File: config.mk
export PLATFORM = ihp-sg13g2
export DESIGN_NAME = mem_ctrl
export DESIGN_NICKNAME = d
export VERILOG_FILES = /design/src/rtl/mem_ctrl.sv
export SDC_FILE = /design/constraint.sdc
export NUM_CORES = 1
export LEC_CHECK = 0
export BUFFER_PORTS_ARGS = -buffer_cell sg13g2_buf_2
export CAP_MARGIN = 25
export CORE_ASPECT_RATIO = 1.25
export CORE_MARGIN = 20
export CORE_UTILIZATION = 55
export CTS_BUF_LIST = sg13g2_buf_4 sg13g2_buf_8
export DETAILED_ROUTE_END_ITERATION = 8
export GPL_TIMING_DRIVEN = 0
export HOLD_SLACK_MARGIN = 0.08
export MAX_ROUTING_LAYER = Metal4
export PLACE_DENSITY = 0.89
export SLEW_MARGIN = 20
export SYNTH_ARGS = -nofsm -noshare
export SYNTH_HDL_FRONTEND = slang
export SYNTH_SLANG_ARGS = --single-unit
File: constraint.sdc
create_clock -name clk -period 1.9 [get_ports clk]
set_clock_uncertainty 0.2 [all_clocks]
set_input_delay 0.095 -clock clk [delete_from_list [all_inputs] [get_ports clk]]
set_output_delay 0.095 -clock clk [all_outputs]
set_load 0.01 [all_outputs]
File: src/rtl/mem_ctrl.sv
`default_nettype none
// ============================================================================
//  Module   : mem_ctrl
//  Brief    : Byte-serial RAM arbiter for instruction fetch and load/store.
//  Revision : 1.0  initial release
// ============================================================================
module mem_ctrl #(
    parameter logic [31:0] IO_BASE = 32'h0003_0000
) (
    input  logic        clk,
    input  logic        rst,
    input  logic        rdy,
    input  logic        clear,
    input  logic        ic_valid,
    input  logic [31:0] ic_addr,
    output logic        ic_done,
    output logic [31:0] ic_instr,
    input  logic        ls_valid,
    input  logic        ls_wr,
    input  logic [1:0]  ls_len,
    input  logic [31:0] ls_addr,
    input  logic [31:0] ls_wdata,
    output logic        ls_done,
    output logic [31:0] ls_rdata,
    input  logic [7:0]  mem_din,
    output logic [7:0]  mem_dout,
    output logic [31:0] mem_a,
    output logic        mem_wr,
    input  logic        io_buffer_full
);

    typedef enum logic [1:0] {
        S_IDLE  = 2'd0,
        S_READ  = 2'd1,
        S_WRITE = 2'd2
    } state_t;

    state_t      r_state,    w_state_n;
    logic [1:0]  r_cnt,      w_cnt_n;
    logic        r_tail,     w_tail_n;
    logic [31:0] r_base,     w_base_n;
    logic [1:0]  r_len,      w_len_n;
    logic        r_own_ls,   w_own_ls_n;
    logic [31:0] r_wdata,    w_wdata_n;
    logic [31:0] r_buf,      w_buf_n;
    logic        r_ic_done,  w_ic_done_n;
    logic        r_ls_done,  w_ls_done_n;
    logic [31:0] r_ic_instr, w_ic_instr_n;
    logic [31:0] r_ls_rdata, w_ls_rdata_n;

    logic [1:0]  w_byte_idx;
    logic [31:0] w_merged;
    logic [31:0] w_addr;
    logic        w_io_stall;

    // mem_din carries the byte addressed one cycle earlier; the tail cycle
    // collects the last byte after addressing has finished.
    assign w_byte_idx = r_tail ? r_cnt : (r_cnt - 2'd1);
    assign w_merged   = r_buf | ({24'd0, mem_din} << {w_byte_idx, 3'b000});
    assign w_addr     = r_base + {30'd0, r_cnt};
    assign w_io_stall = io_buffer_full && (r_base >= IO_BASE);

    assign mem_a    = (((r_state == S_READ) && !r_tail) || (r_state == S_WRITE)) ? w_addr : 32'd0;
    assign mem_wr   = rdy && (r_state == S_WRITE) && !w_io_stall;
    assign mem_dout = (r_state == S_WRITE) ? r_wdata[{r_cnt, 3'b000} +: 8] : 8'd0;

    assign ic_done  = r_ic_done;
    assign ls_done  = r_ls_done;
    assign ic_instr = r_ic_instr;
    assign ls_rdata = r_ls_rdata;

    always_comb begin
        w_state_n    = r_state;
        w_cnt_n      = r_cnt;
        w_tail_n     = r_tail;
        w_base_n     = r_base;
        w_len_n      = r_len;
        w_own_ls_n   = r_own_ls;
        w_wdata_n    = r_wdata;
        w_buf_n      = r_buf;
        w_ic_done_n  = 1'b0;
        w_ls_done_n  = 1'b0;
        w_ic_instr_n = r_ic_instr;
        w_ls_rdata_n = r_ls_rdata;
        case (r_state)
            S_IDLE: begin
                // Requesters drop valid the cycle their done is high.
                if (!r_ic_done && !r_ls_done) begin
                    if (ls_valid) begin
                        w_state_n  = ls_wr ? S_WRITE : S_READ;
                        w_base_n   = ls_addr;
                        w_len_n    = ls_len;
                        w_own_ls_n = 1'b1;
                        w_wdata_n  = ls_wdata;
                        w_cnt_n    = 2'd0;
                        w_tail_n   = 1'b0;
                        w_buf_n    = 32'd0;
                    end else if (ic_valid && !clear) begin
                        w_state_n  = S_READ;
                        w_base_n   = ic_addr;
                        w_len_n    = 2'd3;
                        w_own_ls_n = 1'b0;
                        w_cnt_n    = 2'd0;
                        w_tail_n   = 1'b0;
                        w_buf_n    = 32'd0;
                    end
                end
            end
            S_READ: begin
                if (clear) begin
                    w_state_n = S_IDLE;
                    w_cnt_n   = 2'd0;
                    w_tail_n  = 1'b0;
                end else if (r_tail) begin
                    w_state_n = S_IDLE;
                    w_cnt_n   = 2'd0;
                    w_tail_n  = 1'b0;
                    if (r_own_ls) begin
                        w_ls_rdata_n = w_merged;
                        w_ls_done_n  = 1'b1;
                    end else begin
                        w_ic_instr_n = w_merged;
                        w_ic_done_n  = 1'b1;
                    end
                end else begin
                    if (r_cnt != 2'd0) begin
                        w_buf_n = w_merged;
                    end
                    if (r_cnt == r_len) begin
                        w_tail_n = 1'b1;
                    end else begin
                        w_cnt_n = r_cnt + 2'd1;
                    end
                end
            end
            S_WRITE: begin
                // Stores ignore clear: they are already committed.
                if (!w_io_stall) begin
                    if (r_cnt == r_len) begin
                        w_state_n   = S_IDLE;
                        w_cnt_n     = 2'd0;
                        w_ls_done_n = 1'b1;
                    end else begin
                        w_cnt_n = r_cnt + 2'd1;
                    end
                end
            end
            default: begin
                w_state_n = S_IDLE;
            end
        endcase
    end

    always_ff @(posedge clk) begin
        if (rst) begin
            r_state    <= S_IDLE;
            r_cnt      <= 2'd0;
            r_tail     <= 1'b0;
            r_base     <= 32'd0;
            r_len      <= 2'd0;
            r_own_ls   <= 1'b0;
            r_wdata    <= 32'd0;
            r_buf      <= 32'd0;
            r_ic_done  <= 1'b0;
            r_ls_done  <= 1'b0;
            r_ic_instr <= 32'd0;
            r_ls_rdata <= 32'd0;
        end else if (rdy) begin
            r_state    <= w_state_n;
            r_cnt      <= w_cnt_n;
            r_tail     <= w_tail_n;
            r_base     <= w_base_n;
            r_len      <= w_len_n;
            r_own_ls   <= w_own_ls_n;
            r_wdata    <= w_wdata_n;
            r_buf      <= w_buf_n;
            r_ic_done  <= w_ic_done_n;
            r_ls_done  <= w_ls_done_n;
            r_ic_instr <= w_ic_instr_n;
            r_ls_rdata <= w_ls_rdata_n;
        end
    end

endmodule
`default_nettype wire

File: ihp-sg13g2_excerpts/config.mk
# Some lines of ihp-sg13g2/config.mk
# The design's config.mk overrides what is set with ?=.
export DONT_USE_CELLS += \
sg13g2_lgcp_1 \
sg13g2_sighold \
sg13g2_slgcp_1 \
sg13g2_dfrbp_2
export CORE_MARGIN ?= 17.5
export PLACE_DENSITY ?= 0.65
export MIN_ROUTING_LAYER    ?= Metal2
export MAX_ROUTING_LAYER    ?= Metal5
File: ihp-sg13g2_excerpts/tech.lef
# Some lines of ihp-sg13g2/lef/sg13g2_tech.lef
LAYER Metal2
  TYPE ROUTING ;
  DIRECTION VERTICAL ;
  PITCH 0.48 ;
  WIDTH 0.20 ;
END Metal2
LAYER Metal3
  TYPE ROUTING ;
  DIRECTION HORIZONTAL ;
  PITCH 0.42 ;
  WIDTH 0.20 ;
END Metal3
LAYER Metal4
  TYPE ROUTING ;
  DIRECTION VERTICAL ;
  PITCH 0.48 ;
  WIDTH 0.20 ;
END Metal4
LAYER Metal5
  TYPE ROUTING ;
  DIRECTION HORIZONTAL ;
  PITCH 0.42 ;
  WIDTH 0.20 ;
END Metal5
# Some lines of ihp-sg13g2/lef/sg13g2_stdcell.lef
SITE CoreSite
  CLASS CORE ;
  SIZE 0.48 BY 3.78 ;
END CoreSite
File: ihp-sg13g2_excerpts/setRC.tcl
# Some lines of ihp-sg13g2/setRC.tcl
# kohm/um and pF/um, for estimates until the routed wires are extracted.
set_layer_rc -layer Metal2 -resistance 2.53519E-03 -capacitance 1.69121E-04
set_layer_rc -layer Metal3 -resistance 1.54329E-03 -capacitance 1.82832E-04
set_layer_rc -layer Metal4 -resistance 6.31424E-04 -capacitance 1.66454E-04
set_layer_rc -layer Metal5 -resistance 6.84051E-04 -capacitance 8.57431E-05
set_wire_rc -signal -resistance 2.07259E-03 -capacitance 1.73072E-04
set_wire_rc -clock -resistance 2.48603E-03 -capacitance 1.44812E-04
File: ihp-sg13g2_excerpts/cells.lib
/* Excerpt of the cell library that the flow read, with its values unchanged. It holds, for a
   selection of cell families, the type with the most instances after synthesis (run 1). Some cells
   of the worst setup path after layout (run 1) are included. Delay tables are given for some arcs
   of that path. Where several tables fit an arc's edges, the slowest sets its delay; tables that
   set no delay on this path are left out. Further tables are examples, with their first few index
   points only. Other cells, attributes and tables are omitted. */
/* ihp-sg13g2/lib/sg13g2_stdcell_typ_1p20V_25C.lib */
library (sg13g2_stdcell_typ_1p20V_25C) {
  delay_model : table_lookup;
  capacitive_load_unit (1,pf);
  leakage_power_unit : "1pW";
  time_unit : "1ns";
  voltage_unit : "1V";
  nom_temperature : 25;
  nom_voltage : 1.2;
  operating_conditions (sg13g2_stdcell_typ_1p20V_25C) {
    process : 1;
    temperature : 25;
    voltage : 1.2;
  }
  lu_table_template (TIMING_DELAY_7x7ds1) {
    variable_1 : input_net_transition;
    variable_2 : total_output_net_capacitance;
  }
  power_lut_template (passive_POWER_7x1ds1) {
    variable_1 : input_transition_time;
  }
  cell (sg13g2_a21oi_1) {
    area : 9.072;
    cell_leakage_power : 114.477;
    pin (Y) {
      direction : "output";
      function : "!((A1*A2)+B1)";
    }
    pin (A1) {
      direction : "input";
      capacitance : 0.00301392;
      rise_capacitance : 0.00298592;
      fall_capacitance : 0.00304192;
    }
    pin (A2) {
      direction : "input";
      capacitance : 0.00304949;
      rise_capacitance : 0.00309582;
      fall_capacitance : 0.00300316;
    }
    pin (B1) {
      direction : "input";
      capacitance : 0.00287829;
      rise_capacitance : 0.0029488;
      fall_capacitance : 0.00280779;
    }
  }
  cell (sg13g2_a22oi_1) {
    area : 10.8486;
    pin (Y) {
      direction : "output";
      function : "!((A1*A2)+(B1*B2))";
      timing () {
        related_pin : "B1";
        timing_sense : negative_unate;
        timing_type : combinational;
        when : "(A1 * !A2)";
        cell_fall (TIMING_DELAY_7x7ds1) {
          index_1 ("0.0186, 0.0966, 0.174, 0.3294, 0.6408, 1.263, 2.5074");
          index_2 ("0.001, 0.0234, 0.039, 0.0648, 0.108, 0.18, 0.3");
          values ( \
            "0.0392895, 0.132523, 0.196442, 0.30198, 0.478713, 0.772767, 1.26256", \
            "0.0650739, 0.169775, 0.234439, 0.340291, 0.517098, 0.811561, 1.30114", \
            "0.0807496, 0.201356, 0.269038, 0.376183, 0.553323, 0.847641, 1.33809", \
            "0.101953, 0.253105, 0.329126, 0.443632, 0.624518, 0.919581, 1.40981", \
            "0.129183, 0.333669, 0.427206, 0.559187, 0.756708, 1.06264, 1.55541", \
            "0.164868, 0.452975, 0.575339, 0.742205, 0.976654, 1.3183, 1.8381", \
            "0.213162, 0.613124, 0.787726, 1.0131, 1.31454, 1.73101, 2.32556" \
          );
        }
      }
    }
    pin (A1) {
      direction : "input";
      capacitance : 0.00310361;
      rise_capacitance : 0.00308057;
      fall_capacitance : 0.00312665;
    }
    pin (A2) {
      direction : "input";
      capacitance : 0.00309569;
      rise_capacitance : 0.00314706;
      fall_capacitance : 0.00304433;
    }
    pin (B1) {
      direction : "input";
      capacitance : 0.00303787;
      rise_capacitance : 0.00317505;
      fall_capacitance : 0.0029007;
    }
    pin (B2) {
      direction : "input";
      capacitance : 0.00301539;
      rise_capacitance : 0.00307879;
      fall_capacitance : 0.002952;
    }
  }
  cell (sg13g2_buf_16) {
    area : 45.36;
    pin (X) {
      direction : "output";
      function : "A";
      timing () {
        related_pin : "A";
        timing_sense : positive_unate;
        timing_type : combinational;
        cell_fall (TIMING_DELAY_7x7ds1) {
          index_1 ("0.0186, 0.0966, 0.174, 0.3294, 0.6408, 1.263, 2.5074");
          index_2 ("0.001, 0.3744, 0.624, 1.0368, 1.728, 2.88, 4.8");
          values ( \
            "0.0631229, 0.12956, 0.165312, 0.223308, 0.320019, 0.480939, 0.749005", \
            "0.100157, 0.167888, 0.203552, 0.261638, 0.358405, 0.519348, 0.78702", \
            "0.124746, 0.194519, 0.230303, 0.288416, 0.385101, 0.546034, 0.813954", \
            "0.160312, 0.234926, 0.270804, 0.328902, 0.425571, 0.586231, 0.854067", \
            "0.208986, 0.292811, 0.329244, 0.386726, 0.482565, 0.643289, 0.910704", \
            "0.26891, 0.367907, 0.406347, 0.464199, 0.560185, 0.719694, 0.985989", \
            "0.346639, 0.465055, 0.50836, 0.569306, 0.66554, 0.826143, 1.0922" \
          );
        }
      }
    }
    pin (A) {
      direction : "input";
      capacitance : 0.0170499;
      rise_capacitance : 0.0173358;
      fall_capacitance : 0.016764;
    }
  }
  cell (sg13g2_dfrbpq_1) {
    area : 48.9888;
    cell_leakage_power : 510.516;
    pin (Q) {
      direction : "output";
      function : "IQ";
    }
    pin (CLK) {
      direction : "input";
      capacitance : 0.00276968;
      rise_capacitance : 0.00296935;
      fall_capacitance : 0.00253673;
      internal_power () {
        rise_power (passive_POWER_7x1ds1) {
          index_1 ("0.0186, 0.0966");
          values ( \
            "0.0110468, 0.0106605" \
          );
        }
      }
    }
    pin (D) {
      direction : "input";
      capacitance : 0.00141962;
      rise_capacitance : 0.00140953;
      fall_capacitance : 0.00142972;
    }
    pin (RESET_B) {
      direction : "input";
      capacitance : 0.00508666;
      rise_capacitance : 0.00509659;
      fall_capacitance : 0.00507838;
    }
    ff (IQ,IQN) {
      clear : "RESET_B'";
      clocked_on : "CLK";
      next_state : "D";
    }
  }
  cell (sg13g2_nor2_1) {
    area : 7.2576;
    cell_leakage_power : 82.9235;
    pin (Y) {
      direction : "output";
      function : "!(A+B)";
    }
    pin (A) {
      direction : "input";
      capacitance : 0.00304068;
      rise_capacitance : 0.00301218;
      fall_capacitance : 0.00306918;
    }
    pin (B) {
      direction : "input";
      capacitance : 0.00291906;
      rise_capacitance : 0.00299277;
      fall_capacitance : 0.00284534;
    }
  }
  cell (sg13g2_nor3_2) {
    area : 16.3296;
    pin (Y) {
      direction : "output";
      function : "!(A+B+C)";
      timing () {
        related_pin : "B";
        timing_sense : negative_unate;
        timing_type : combinational;
        cell_rise (TIMING_DELAY_7x7ds1) {
          index_1 ("0.0186, 0.0966, 0.174, 0.3294, 0.6408, 1.263, 2.5074");
          index_2 ("0.001, 0.0468, 0.078, 0.1296, 0.216, 0.36, 0.6");
          values ( \
            "0.0646975, 0.269395, 0.406645, 0.633352, 1.01275, 1.64505, 2.69874", \
            "0.0892436, 0.298488, 0.43628, 0.663492, 1.04352, 1.67575, 2.72967", \
            "0.103805, 0.324675, 0.46273, 0.689967, 1.07028, 1.70316, 2.75697", \
            "0.121817, 0.374676, 0.516109, 0.744561, 1.12484, 1.75806, 2.81241", \
            "0.144463, 0.459076, 0.61494, 0.853322, 1.23753, 1.87139, 2.92623", \
            "0.178861, 0.584793, 0.771326, 1.04058, 1.44919, 2.09473, 3.1501", \
            "0.233236, 0.762208, 1.00207, 1.33103, 1.8054, 2.50736, 3.5984" \
          );
        }
      }
    }
    pin (A) {
      direction : "input";
      capacitance : 0.00575969;
      rise_capacitance : 0.00569391;
      fall_capacitance : 0.00582547;
    }
    pin (B) {
      direction : "input";
      capacitance : 0.0057518;
      rise_capacitance : 0.00575015;
      fall_capacitance : 0.00575344;
    }
    pin (C) {
      direction : "input";
      capacitance : 0.00557185;
      rise_capacitance : 0.00574315;
      fall_capacitance : 0.00540054;
    }
  }
}
# Word-level counts from Yosys, hierarchy flattened
# Index checks and enable logic that the tools add are counted.
# totals
in_bits,114
output_inout_bits,107
wordCells,107
ff_bits,170
# classes
eq_ne,12
reduce_logical,25
shifts,2
add_sub_neg,3
muxes,49
magnitude_cmp,1
bitwise_logic,3
# op_table
cell,n
two-way mux 32 bit,9
one-hot mux 32 bit (2 select lines),1
two-way mux 2 bit,19
adder 32 x 2 -> 32 bit,1
>= comparator 32 x 18 -> 1 bit (second input constant),1
bitwise OR 32 bit,1
indexed part select 32 x 6 -> 8 bit,1
<< shifter 8 x 5 -> 32 bit,1
two-way mux 1 bit,15
one-hot mux 2 bit (3 select lines),2
AND reduction 4 bit,3
AND reduction 6 bit,2
AND reduction 5 bit,2
two-way mux 8 bit,1
!= test 2 bit (second input constant),4
AND reduction 7 bit,1
logical AND 1 bit,6
!= test 3 bit (second input constant),2
nonzero test 2 bit,3
logical NOT 1 bit,5
!= test 2 x 1 -> 1 bit (second input constant),2
!= test 4 bit (second input constant),1
one-hot mux 1 bit (2 select lines),2
nonzero test 3 bit,1
8 further kinds,9

# Depth between registers and ports, before layout
# Gate-level depths: netlist (run 1).
# logic_depth
depth_word,8
depth_mapped,9
depth_no_buf,6

# Least setup slack after synthesis (run 1)
# Ideal clock, no wire load.
# synth_path
path_kind,reg2out
startpoint,reg r_base[12]
endpoint,out mem_a[31]
setup_slack_ns,0.411
required_time_ns,1.605
arrival_time_ns,1.194
path_stages_with_launch,8
cell_sequence,dfrbpq_1 > and4_1 > nand4_1 > nor4_2 > buf_8 > nand4_1 > xor2_1 > nor2_2
# synth_between
elab_chain_cells,2
# synth_rtl
item,line_no,source
"start, declared",41,"logic [31:0] r_base, w_base_n;"
"start signal, assigned",172,r_base <= w_base_n;
adder 32 x 2 -> 32 bit,60,"assign w_addr = r_base + {30'd0, r_cnt};"
two-way mux 32 bit,63,assign mem_a = (((r_state == S_READ) && !r_tail) || (r_state == S_WRITE)) ? w_addr : 32'd0;
"end, declared",27,"output logic [31:0] mem_a,"
# Every way passes these cells.

# Worst setup path after layout (run 1)
# layout_path
startpoint,reg r_base[3]
endpoint,out mem_a[13]
# The elaborated chain is that of the path after synthesis.

# Cells and area after synthesis (run 1), for the excerpt's cell types
# synth_cells_by_type
cell,n,area_um2
nor2_1,196,1422.5
dfrbpq_1,170,8328.1
a21oi_1,161,1460.6
nor3_2,2,32.7
a22oi_1,2,21.7
other types (31),493,4710.2
all cells,1024,15975.7

# Cell delays on the worst setup path of the routed design (run 1)
# With extracted wires. A load is pins plus wire; the timer also models wire resistance, so a delay can differ from the table's value at that load.
# layout_path_start
path_kind,reg2out
launch_clk_at_ns,0.2975
# layout_arcs
cell,pins,edges,wire_delay_in_ns,input_transition_ns,fanout,load_pF,arc_delay_ns
dfrbpq_2,CLK->Q,rise->rise,0.0000,0.0255,4,0.0178,0.1971
and4_1,D->X,rise->rise,0.0003,0.0488,1,0.0040,0.1616
a22oi_1,B1->Y,rise->fall,0.0000,0.0422,1,0.0178,0.1193
buf_8,A->X,fall->fall,0.0004,0.1243,2,0.0268,0.1183
buf_16,A->X,fall->fall,0.0005,0.0289,2,0.0216,0.0717
buf_8,A->X,fall->fall,0.0002,0.0203,1,0.0243,0.0719
buf_16,A->X,fall->fall,0.0008,0.0242,7,0.0531,0.0744
nand3b_1,A_N->Y,fall->fall,0.0025,0.0256,4,0.0184,0.1861
buf_1,A->X,fall->fall,0.0001,0.1740,1,0.0126,0.1354
nor3_2,B->Y,fall->rise,0.0002,0.0512,1,0.0102,0.1162
xnor2_1,B->Y,rise->fall,0.0001,0.0993,1,0.0050,0.0870
nor2_1,A->Y,fall->rise,0.0000,0.0543,1,0.0118,0.1174
buf_2,A->X,rise->rise,0.0002,0.1298,1,0.0141,0.1244
# layout_path_end
arrival_time_ns,1.8838
required_time_ns,1.6050
setup_slack_ns,-0.2788

==> summary.txt, run 1 <==
Status
  • Status: complete, but fails checks
  • Failing checks: max-fanout violations, negative setup slack

Route
  • Post-route ant nets: 0
  • Vias: 10023
  • DRC: 0
  • DR iter-0 viols: 869
  • Number of iterations in the first detailed-routing pass: 4
  • Wire length per cell: about 30 µm
  • Vias/cell: 5.97
  • Drt total wl: 49.3 mm

Power and ir drop
  • Total power: a little under 0.009 W
  • Sw power: 0.00160 W
  • Clock Power Share: 0.336
  • Leakage power: 503 nW
  • Logic pwr share: 0.098
  • PwrDens: between 300 and 400 mW/mm²
  • Worst vdd ir: 5.54 mV
  • Switching share of power: 0.180
  • Int Power: 0.00727 W
  • Flop pwr share: 0.567

Worst setup path
  • Critical Path AT: 1.88 ns
  • Critical path endpoint category: primary output
  • Worst r2r src: r_base[23]$_SDFFE_PP0P_
  • Setup slack, reg-to-reg: -0.03 ns
  • CP Launch Type: register
  • Worst-path maximum fanout: 7
  • Reg2reg end: r_cnt[0]$_SDFFE_PP0P_
  • WP data required: 1.60 ns
  • Reg2reg path depth: 10
  • Setup CP Type: reg -> out

Global routing
  • Vias in the first global route: roughly 9400
  • Largest net degree at the start of global routing: 17
  • Remaining Overflow, GRT: 0
  • Gr usage total: 0.190
  • Initial antenna violation count: 0
  • Global-route wire length before repair: ~70 mm

Worst hold path
  • Hold endpoint: r_buf[30]$_SDFFE_PP0P_
  • Hold crit path type: reg -> reg
  • Worst Hold Depth: 1
  • Worst hold path startpoint: r_buf[30]$_SDFFE_PP0P_

Yosys
  • Post-synth top flop: dfrbpq_1
  • Yosys reg bits: 170
  • Netlist Area Pre-Place: 0.0160 mm²
  • Syn Area/Cell: 15.6 µm²
  • Yosys warns: 1
  • Library cells used by synthesis: 36
  • Sequential area share after synthesis: 0.521
  • Cells after Synth: 1024

Floorplan
  • Row Count: 49
  • Tap Count: 0
  • Core ar.: 0.0282 mm²
  • Die height: 231 µm
  • DIE AREA: 0.0444 mm²
  • Initial Utilization: 0.567
  • I/O pins: 221
  • Die width: between 150 and 200 µm

STA
  • Final Hold Viols: 0
  • Slew @ Worst Pin: 0.339 ns
  • # setup viols final: 23
  • Fin. max-slew vios: 0
  • Relative slew slack: 0.865
  • Final Critical Period: 2.18 ns
  • Max-fanout violation count: 1
  • RSZ-0062 raised after global routing: yes
  • Hold_ws: 0.0794 ns
  • Setup WS post-layout: -0.279 ns
  • Maximum clock rate: 0.459 GHz
  • Setup TNS Final: -3.96 ns
  • Fin crit share: 1.15

Final layout
  • Ratio of cells with drive above 1 in the final layout: 0.209
  • Nets: 1784
  • P&R area growth vs syn: 45.9%
  • Final core occ: 0.827
  • Antenna Cells: 0

Clock network
  • Clock slew seen by the registers of the worst setup and hold paths: 0.03 ns
  • Clock Latency Late Sink: 0.31 ns
  • H-tree levels: 5
  • TritonCTS buffer count: 49
  • Clock sinks: 170
  • Max Buffers Root-to-Sink: 3
  • CTS tree: done
  • CTS root buffer: buf_8

Placed design
  • IO buf count: 210
  • DP HPWL: 31.3 mm
  • Setup slack at placement: -0.245 ns
  • Final Wtd Congestion: 0.655

Job
  • Max Cap Viol: 0
-- metal layers --
metal / up-vias / GRT usage / part of all wire / wire length [µm]
Metal5: - / - / 0 / 0
Metal4: 0 / 0.0287 / 0.12 / 6160
Metal3: 764 / 0.178 / 0.37 / 18500
Metal2: 4607 / 0.366 / 0.50 / 24700
Metal1: 4652 / - / - / -
-- power groups by stage --
stage          Sequential [W]  Clock, W  Combinational (W)
6_report              0.00502   0.00298           0.000866
5_1_grt               0.00503   0.00313           0.000930
3_3_place_gp          0.00505         0           0.000555
2_1_floorplan         0.00504         0           0.000379
3_5_place_dp          0.00505         0           0.000605
4_1_cts               0.00502   0.00297           0.000772
-- final cells by class --
type                       count  area (µm²)
buffer                        87         778
clock buffer                  49        1160
clock inverter                10        54.4
fill                        1011        4880
inverter                      14        76.2
multi-input combinational    749        6840
sequential                   170        8340
tie                          170        1230
timing repair buffer         429        4820
-- Yosys cell counts (all sizes together), types with 3 or more instances --
cell type,n,area (µm²)
nand3,8,72.6
nor4,5,65.3
nand3b,3,38.1
dfrbpq,170,8330
and2,20,181
o21ai,74,671
and3,9,114
and4,3,45.4
a21o,4,50.8
nand2,143,1040
nor2b,41,372
mux4,8,305
xnor2,18,261
a21oi,161,1460
nand4,9,98.0
nor2,202,1490
buf,90,787
xor2,17,247
nand2b,5,45.4
inv,14,76.2
nor3,9,96.2
-- stage by stage --
stage	instances	area, µm²
floorplan	1193	17200
global placement	1403	19100
detailed placement	1470	19600
CTS	1656	23000
global route	1678	23300
finish	1678	23300
-- placed cells by master (no fill, tap or decap), drive strengths merged --
master         n
nor2         202
nand4          9
nand2b         5
xnor2         18
a221oi         1
nand3b         3
a21oi        161
a22oi          2
mux2           1
nand3          8
nor2b         41
dlygate4sd3  120
tiehi        170
dfrbpq       170
or4            2
and4           3
nor4           5
a21o           4
xor2          17
nor3           9
buf          445
and3           9
inv           24
and2          20
o21ai         74
or2            2
or3            2
mux4           8
nand2        143
-- registers in the layout, indices dropped and copies added (netlist names) --
name,flops
r_own_ls,1
r_base,32
r_len,2
ic_done,1
r_wdata,32
ls_rdata,32
r_state,2
r_buf,32
ls_done,1
ic_instr,32
r_cnt,2
r_tail,1
-- how the worst max path moves through the flow --
stage,start,to,slack [ns],cells past startpoint
6_report,r_base[3]$_SDFFE_PP0P_,mem_a[13],-0.28,12
5_1_grt,r_cnt[1]$_SDFFE_PP0P_,mem_a[13],-0.37,13
4_1_cts,r_cnt[1]$_SDFFE_PP0P_,mem_a[28],-0.17,13
3_5_place_dp,r_cnt[1]$_SDFFE_PP0P_,mem_a[28],-0.25,13
3_3_place_gp,r_base[14]$_SDFFE_PP0P_,mem_a[31],0.19,8
2_1_floorplan,r_base[12]$_SDFFE_PP0P_,mem_a[31],0.41,7
-- what timing repair did --
item,in CTS,in global routing
hold buffers,120,0
setup buffers,10,25
endpoints found under the hold margin,162,0
pin swaps,10,10
endpoints found under the setup margin,50,107
resized for setup,20,45
-- critical path: stages, from the launching register on --
cell	delay, ns
dfrbpq_2	0.20
and4_1	0.16
a22oi_1	0.12
buf_8	0.12
buf_16	0.07
buf_8	0.07
buf_16	0.07
nand3b_1	0.19
buf_1	0.14
nor3_2	0.12
xnor2_1	0.09
nor2_1	0.12
buf_2	0.12
-- cell families (layout without fill, tap and decap cells) --
| family | Yosys count | count (layout) | synth area share |
|---|---|---|---|
| mux | 9 | 9 | 0.0202 |
| other cells | 1 | 170 | 0.000454 |
| xor+xnor | 35 | 35 | 0.0318 |
| flops | 170 | 170 | 0.521 |
| buf+inv | 104 | 589 | 0.0541 |
| compound gates | 242 | 242 | 0.139 |
| simple gates | 463 | 463 | 0.233 |
No activity file was read; power rests on OpenSTA's default activity.
==> run 2, diff against run 1 <==
CORE_UTILIZATION = 51   (was 55)
PLACE_DENSITY = 0.87   (was 0.89)
clock period = 2 ns   (was 1.9 ns; I/O delays follow)
==> summary.txt, run 2 (synthesis results as in run 1) <==
Floorplan
  • I/O pins: 221
  • DIE AREA: 0.0472 mm²
  • Die width: 198 µm
  • Core ar.: 0.0304 mm²
  • Die height: 238 µm
  • Initial Utilization: 0.525
  • Row Count: 51
  • Tap Count: 0

Final layout
  • Final core occ: 0.764
  • Ratio of cells with drive above 1 in the final layout: 0.209
  • Storage cell area: 0.00834 mm²
  • Fillers: 1284
  • P&R area growth vs syn: 45.7%
  • Non-filler cells, final: 1677
  • Commonest non-fill, non-tap cell in the layout: buf_2
  • Post-route cell area: 0.0233 mm²
  • Most frequent cells in the layout: 250 x buf_2, 187 x nor2_1, 170 x tiehi
  • Antenna Cells: 0
  • Multi-input logic area: 0.00687 mm²
  • Nets: around 1800

STA
  • Maximum clock rate: 0.460 GHz
  • Setup WS post-layout: -0.174 ns
  • Slew @ Worst Pin: 0.345 ns
  • Fin. max-slew vios: 0
  • # setup viols final: 16
  • Fin crit share: 1.09
  • Final Critical Period: approximately 2.2 ns
  • Max-fanout violation count: 1
  • Final Hold Viols: 0
  • Setup TNS Final: -1.86 ns
  • RSZ-0062 raised after global routing: yes
  • Relative slew slack: 0.863

Power and ir drop
  • Leakage power: roughly 630 nW
  • Switching share of power: 0.180
  • PwrDens: 362 mW/mm²
  • Int Power: 0.00691 W
  • Flop pwr share: 0.566
  • Clock Power Share: 0.338
  • Logic pwr share: 0.096
  • Sw power: 0.00152 W
  • Worst vdd ir: 5.60 mV

Clock network
  • CTS tree: done
  • Clock slew seen by the registers of the worst setup and hold paths: roughly 0.030 ns
  • Clock sinks: 170
  • H-tree levels: 5
  • CTS root buffer: buf_8
  • Max Buffers Root-to-Sink: 3
  • TritonCTS buffer count: 49
  • Clock Latency Late Sink: 0.31 ns

Placed design
  • DP HPWL: about 33 mm
  • Placed insts: around 1500
  • Placement Cell Area: 0.0196 mm²
  • IO buf count: 210
  • Final Wtd Congestion: about 0.72

Worst setup path
  • Critical path endpoint category: primary output
  • CP Launch Type: register
  • Setup CP Type: reg -> out
  • Critical Path AT: 1.87 ns
  • WP data required: between 1.5 and 2 ns
  • Worst-path maximum fanout: 7

Route
  • Wire length per cell: roughly 29 µm
  • Number of iterations in the first detailed-routing pass: 5
  • Vias/cell: 5.91
  • DRC: 0
  • Post-route ant nets: 0
  • DR iter-0 viols: 787
  • Vias: 9906
  • Drt total wl: ~49 mm

Global routing
  • Initial antenna violation count: 0
  • Vias in the first global route: 9481
  • Gr usage total: 0.185
  • Largest net degree at the start of global routing: 17
  • Global-route wire length before repair: 71.8 mm
  • Remaining Overflow, GRT: 0

Status
  • Status: complete, but fails checks
  • Failing checks: max-fanout violations, negative setup slack

Job
  • Max Cap Viol: 0

Worst hold path
  • Hold crit path type: reg -> reg
run 2: cell types whose count changed in the layout (fill, tap and decap cells not counted), sizes merged:
cell,previous run,this run
buf,445,444
run 2: layout make-up:
| type | instances | share of cell area |
|---|---|---|
| flip-flops and latches | 170 | 0.358 |
| multi-input cells | 749 | 0.295 |
| repair buffers | 427 | 0.204 |
| tie cells | 170 | 0.0530 |
| clock buffers | 49 | 0.0497 |
| plain buffers | 88 | 0.0338 |
| inverters | 14 | 0.00327 |
| clock inverters | 10 | 0.00234 |
run 2: path summary, 6_finish.rpt:
check,slack (ns),cells after the start,to,startpoint
hold reg to reg,0.08,1,r_buf[25]$_SDFFE_PP0P_,r_buf[25]$_SDFFE_PP0P_
setup / recovery,-0.17,14,mem_a[14],r_cnt[1]$_SDFFE_PP0P_
setup reg to reg,0.07,9,r_base[7]$_SDFFE_PP0P_,r_state[1]$_SDFFE_PP0P_
hold / removal,0.08,1,r_buf[25]$_SDFFE_PP0P_,r_buf[25]$_SDFFE_PP0P_
run 2: what timing repair did:
action,CTS,global route
endpoints found under the hold margin,161,0
endpoints found under the setup margin,33,73
hold buffers,120,0
gates resized for setup,24,40
pin swaps,8,14
setup buffers,31,12
run 2: per-stage QoR:
stage	power (W)	hold slack, ns	setup WS [ns]
2_1_floorplan	0.00515	0.00576	0.506
3_3_place_gp	0.00533	0.0631	0.268
3_5_place_dp	0.00538	0.0656	-0.234
4_1_cts	0.00834	0.0805	-0.128
5_1_grt	0.00865	0.0892	-0.303
6_report	0.00843	0.0781	-0.174
run 2: per-layer routing:
metal | GRT usage | vias to the layer above | wire (µm)
Metal3 | 0.172 | 675 | 18300
Metal1 | - | 4652 | -
Metal2 | 0.362 | 4579 | 25400
Metal4 | 0.0245 | 0 | 5520
Metal5 | - | - | 0
run 2: critical path, cell delays in order, from the launching register on:
cell	delay [ns]
dfrbpq_2	0.20
and3_2	0.15
buf_1	0.08
a22oi_1	0.10
buf_8	0.11
buf_16	0.07
buf_2	0.10
buf_16	0.09
nand3b_1	0.12
buf_2	0.13
buf_1	0.09
nor2_2	0.07
xnor2_1	0.09
nor2_1	0.07
buf_2	0.10
run 2: power by group through the flow:
stage	Combinational [W]	Sequential, W	Clock (W)
detailed placement	0.000580	0.00480	0
global placement	0.000531	0.00480	0
CTS	0.000744	0.00476	0.00283
floorplan	0.000360	0.00479	0
global route	0.000869	0.00477	0.00300
finish	0.000809	0.00477	0.00285
==> run 3, diff against run 2 <==
SETUP_SLACK_MARGIN = 0.15   (was unset)
==> summary.txt, run 3 (synthesis results as in run 1) <==
Worst setup path
  • Worst r2r src: r_state[1]$_SDFFE_PP0P_
  • Critical Path AT: 2.07 ns
  • CP bufs+invs: 15
  • Slowest stage cell, crit path: dfrbpq_2
  • CP Launch Type: register
  • Setup CP Type: reg -> out
  • Setup slack, reg-to-reg: 0.13 ns
  • Most used cell, CP: buf_1
  • Reg2reg end: r_base[8]$_SDFFE_PP0P_
  • Reg2reg path depth: 10
  • Critical Path Max Stage Delay: 0.19 ns
  • Crit-path cells: buf_8 > buf_16 > a21o_1 > buf_1 > buf_1 > buf_1 > buf_1 > buf_1 > buf_1 > buf_2 > buf_2 > buf_2 > buf_2 > a21oi_2 > buf_1 > buf_1 > xor2_1 > nor2_1 > buf_2
  • Cell family with most CP delay: buffers and inverters
  • Critical path endpoint category: primary output
  • WP data required: 1.70 ns
  • Worst-path maximum fanout: 3

STA
  • Fin. max-slew vios: 0
  • Max-fanout violation count: 1
  • Slew @ Worst Pin: 0.323 ns
  • # setup viols final: 18
  • RSZ-0062 raised after global routing: yes
  • Fin crit share: 1.19
  • Maximum clock rate: 0.421 GHz
  • Relative slew slack: 0.871
  • Final Critical Period: 2.37 ns
  • Setup WS post-layout: -0.375 ns
  • Final Hold Viols: 0

Final layout
  • Commonest non-fill, non-tap cell in the layout: buf_2
  • Nets: 1796
  • Final core occ: 0.774
  • Ratio of cells with drive above 1 in the final layout: 0.223
  • P&R area growth vs syn: 47.5%
  • Antenna Cells: 0
  • Most frequent cells in the layout: 262 x buf_2, 186 x nor2_1, 170 x tiehi

Power and ir drop
  • Leakage power: roughly 620 nW
  • Clock Power Share: 0.337
  • Logic pwr share: 0.099
  • Total power: 0.00845 W
  • Switching share of power: 0.181
  • Flop pwr share: 0.564
  • Sw power: 0.00153 W
  • Worst vdd ir: 10.9 mV
  • PwrDens: ~360 mW/mm²
  • Int Power: 0.00693 W

Floorplan
  • Core ar.: 0.0304 mm²
  • I/O pins: 221
  • Die width: 198 µm
  • Row Count: 51
  • Die height: 238 µm
  • Tap Count: 0
  • Initial Utilization: 0.525
  • DIE AREA: 0.0472 mm²

Status
  • Status: complete, but fails checks
  • Failing checks: max-fanout violations, negative setup slack

Route
  • Vias: 10039
  • Number of iterations in the first detailed-routing pass: 5
  • WL Metal3: 18.4 mm
  • Metal2 Wirelength: 25.4 mm
  • DR iter-0 viols: 870
  • Vias/cell: between 5 and 6
  • DRC: 0
  • Wire length per cell: ~30 µm
  • Drt total wl: 49.8 mm
  • Post-route ant nets: 0
  • Routed wl Metal4: around 5.9 mm

Worst hold path
  • Hold endpoint: r_buf[25]$_SDFFE_PP0P_
  • Worst Hold Depth: 1
  • Worst hold path startpoint: r_buf[25]$_SDFFE_PP0P_
  • Hold crit path type: reg -> reg

Global routing
  • Initial antenna violation count: 0
  • Vias in the first global route: 9496
  • Largest net degree at the start of global routing: 17
  • Global-route wire length before repair: 71.7 mm
  • Gr usage total: 0.185
  • Remaining Overflow, GRT: 0

Clock network
  • Clock slew seen by the registers of the worst setup and hold paths: roughly 0.03 ns
  • TritonCTS buffer count: 49
  • H-tree levels: 5
  • CTS tree: done
  • CTS root buffer: buf_8
  • Clock Latency Late Sink: between 0.3 and 0.4 ns
  • Max Buffers Root-to-Sink: 3
  • Clock sinks: 170

Placed design
  • Final Wtd Congestion: roughly 0.72
  • IO buf count: 210
  • DP HPWL: 32.6 mm

Job
  • Max Cap Viol: 0
-- run 3: changes by cell type in the layout (fill, tap and decap cells not counted), moves of 3 or more --
cell,previous run,this run
buf_8,55,65
buf_2,250,262
nor2b_2,1,4
nor2b_1,40,37
buf_1,129,120
-- run 3: power groups by stage --
stage / logic, W / registers [W] / clock network [W]
after global routing: 0.000898 / 0.00477 / 0.00300
after CTS: 0.000753 / 0.00476 / 0.00283
final: 0.000837 / 0.00477 / 0.00285
after detailed placement: 0.000580 / 0.00480 / 0
after global placement: 0.000531 / 0.00480 / 0
after floorplan: 0.000360 / 0.00479 / 0
-- run 3: worst max path at each step --
| stage | end | startpoint | cells after the start | slack [ns] |
|---|---|---|---|---|
| after floorplan | mem_a[31] | r_base[12]$_SDFFE_PP0P_ | 7 | 0.51 |
| after global placement | mem_a[27] | r_base[13]$_SDFFE_PP0P_ | 8 | 0.27 |
| after detailed placement | mem_a[26] | r_cnt[1]$_SDFFE_PP0P_ | 13 | -0.23 |
| after CTS | mem_a[26] | r_cnt[1]$_SDFFE_PP0P_ | 13 | -0.13 |
| after global routing | mem_a[2] | r_cnt[1]$_SDFFE_PP0P_ | 19 | -0.50 |
| final | mem_a[2] | r_cnt[1]$_SDFFE_PP0P_ | 19 | -0.37 |
-- run 3: per-stage QoR --
stage / area (µm²) / setup slack [ns] / hold WS (ns) / setup TNS (ns) / instances
final: 23600 / -0.375 / 0.0809 / -2.90 / 1690
after global routing: 23600 / -0.502 / 0.0892 / -5.85 / 1690
after CTS: 23200 / -0.128 / 0.0805 / -1.34 / 1680
after detailed placement: 19600 / -0.234 / 0.0656 / -1.40 / 1470
after global placement: 19100 / 0.268 / 0.0631 / 0 / 1403
after floorplan: 17200 / 0.506 / 0.00576 / 0 / 1193
-- run 3: layout make-up --
cell class / instances / area [µm²]
plain buffers: 90 / 875
clock buffers: 49 / 1160
clock inverters: 10 / 54.4
fillers: 1254 / 6890
inverters: 14 / 76.2
multi-input cells: 749 / 6880
flip-flops and latches: 170 / 8340
tie cells: 170 / 1230
repair buffers: 438 / 4950
-- run 3: layer usage --
layer / track usage / part of all wire / up-vias
Metal5: - / 0 / -
Metal1: - / - / 4678
Metal3: 0.173 / 0.37 / 724
Metal2: 0.365 / 0.51 / 4637
Metal4: 0.0198 / 0.12 / 0
-- run 3: what timing repair did --
item | 4_1_cts | 5_1_grt
endpoints found under the setup margin | 77 | 136
endpoints found under the hold margin | 161 | 0
setup buffers | 32 | 10
pin swaps | 9 | 14
gates resized for setup | 36 | 63
hold buffers | 119 | 0
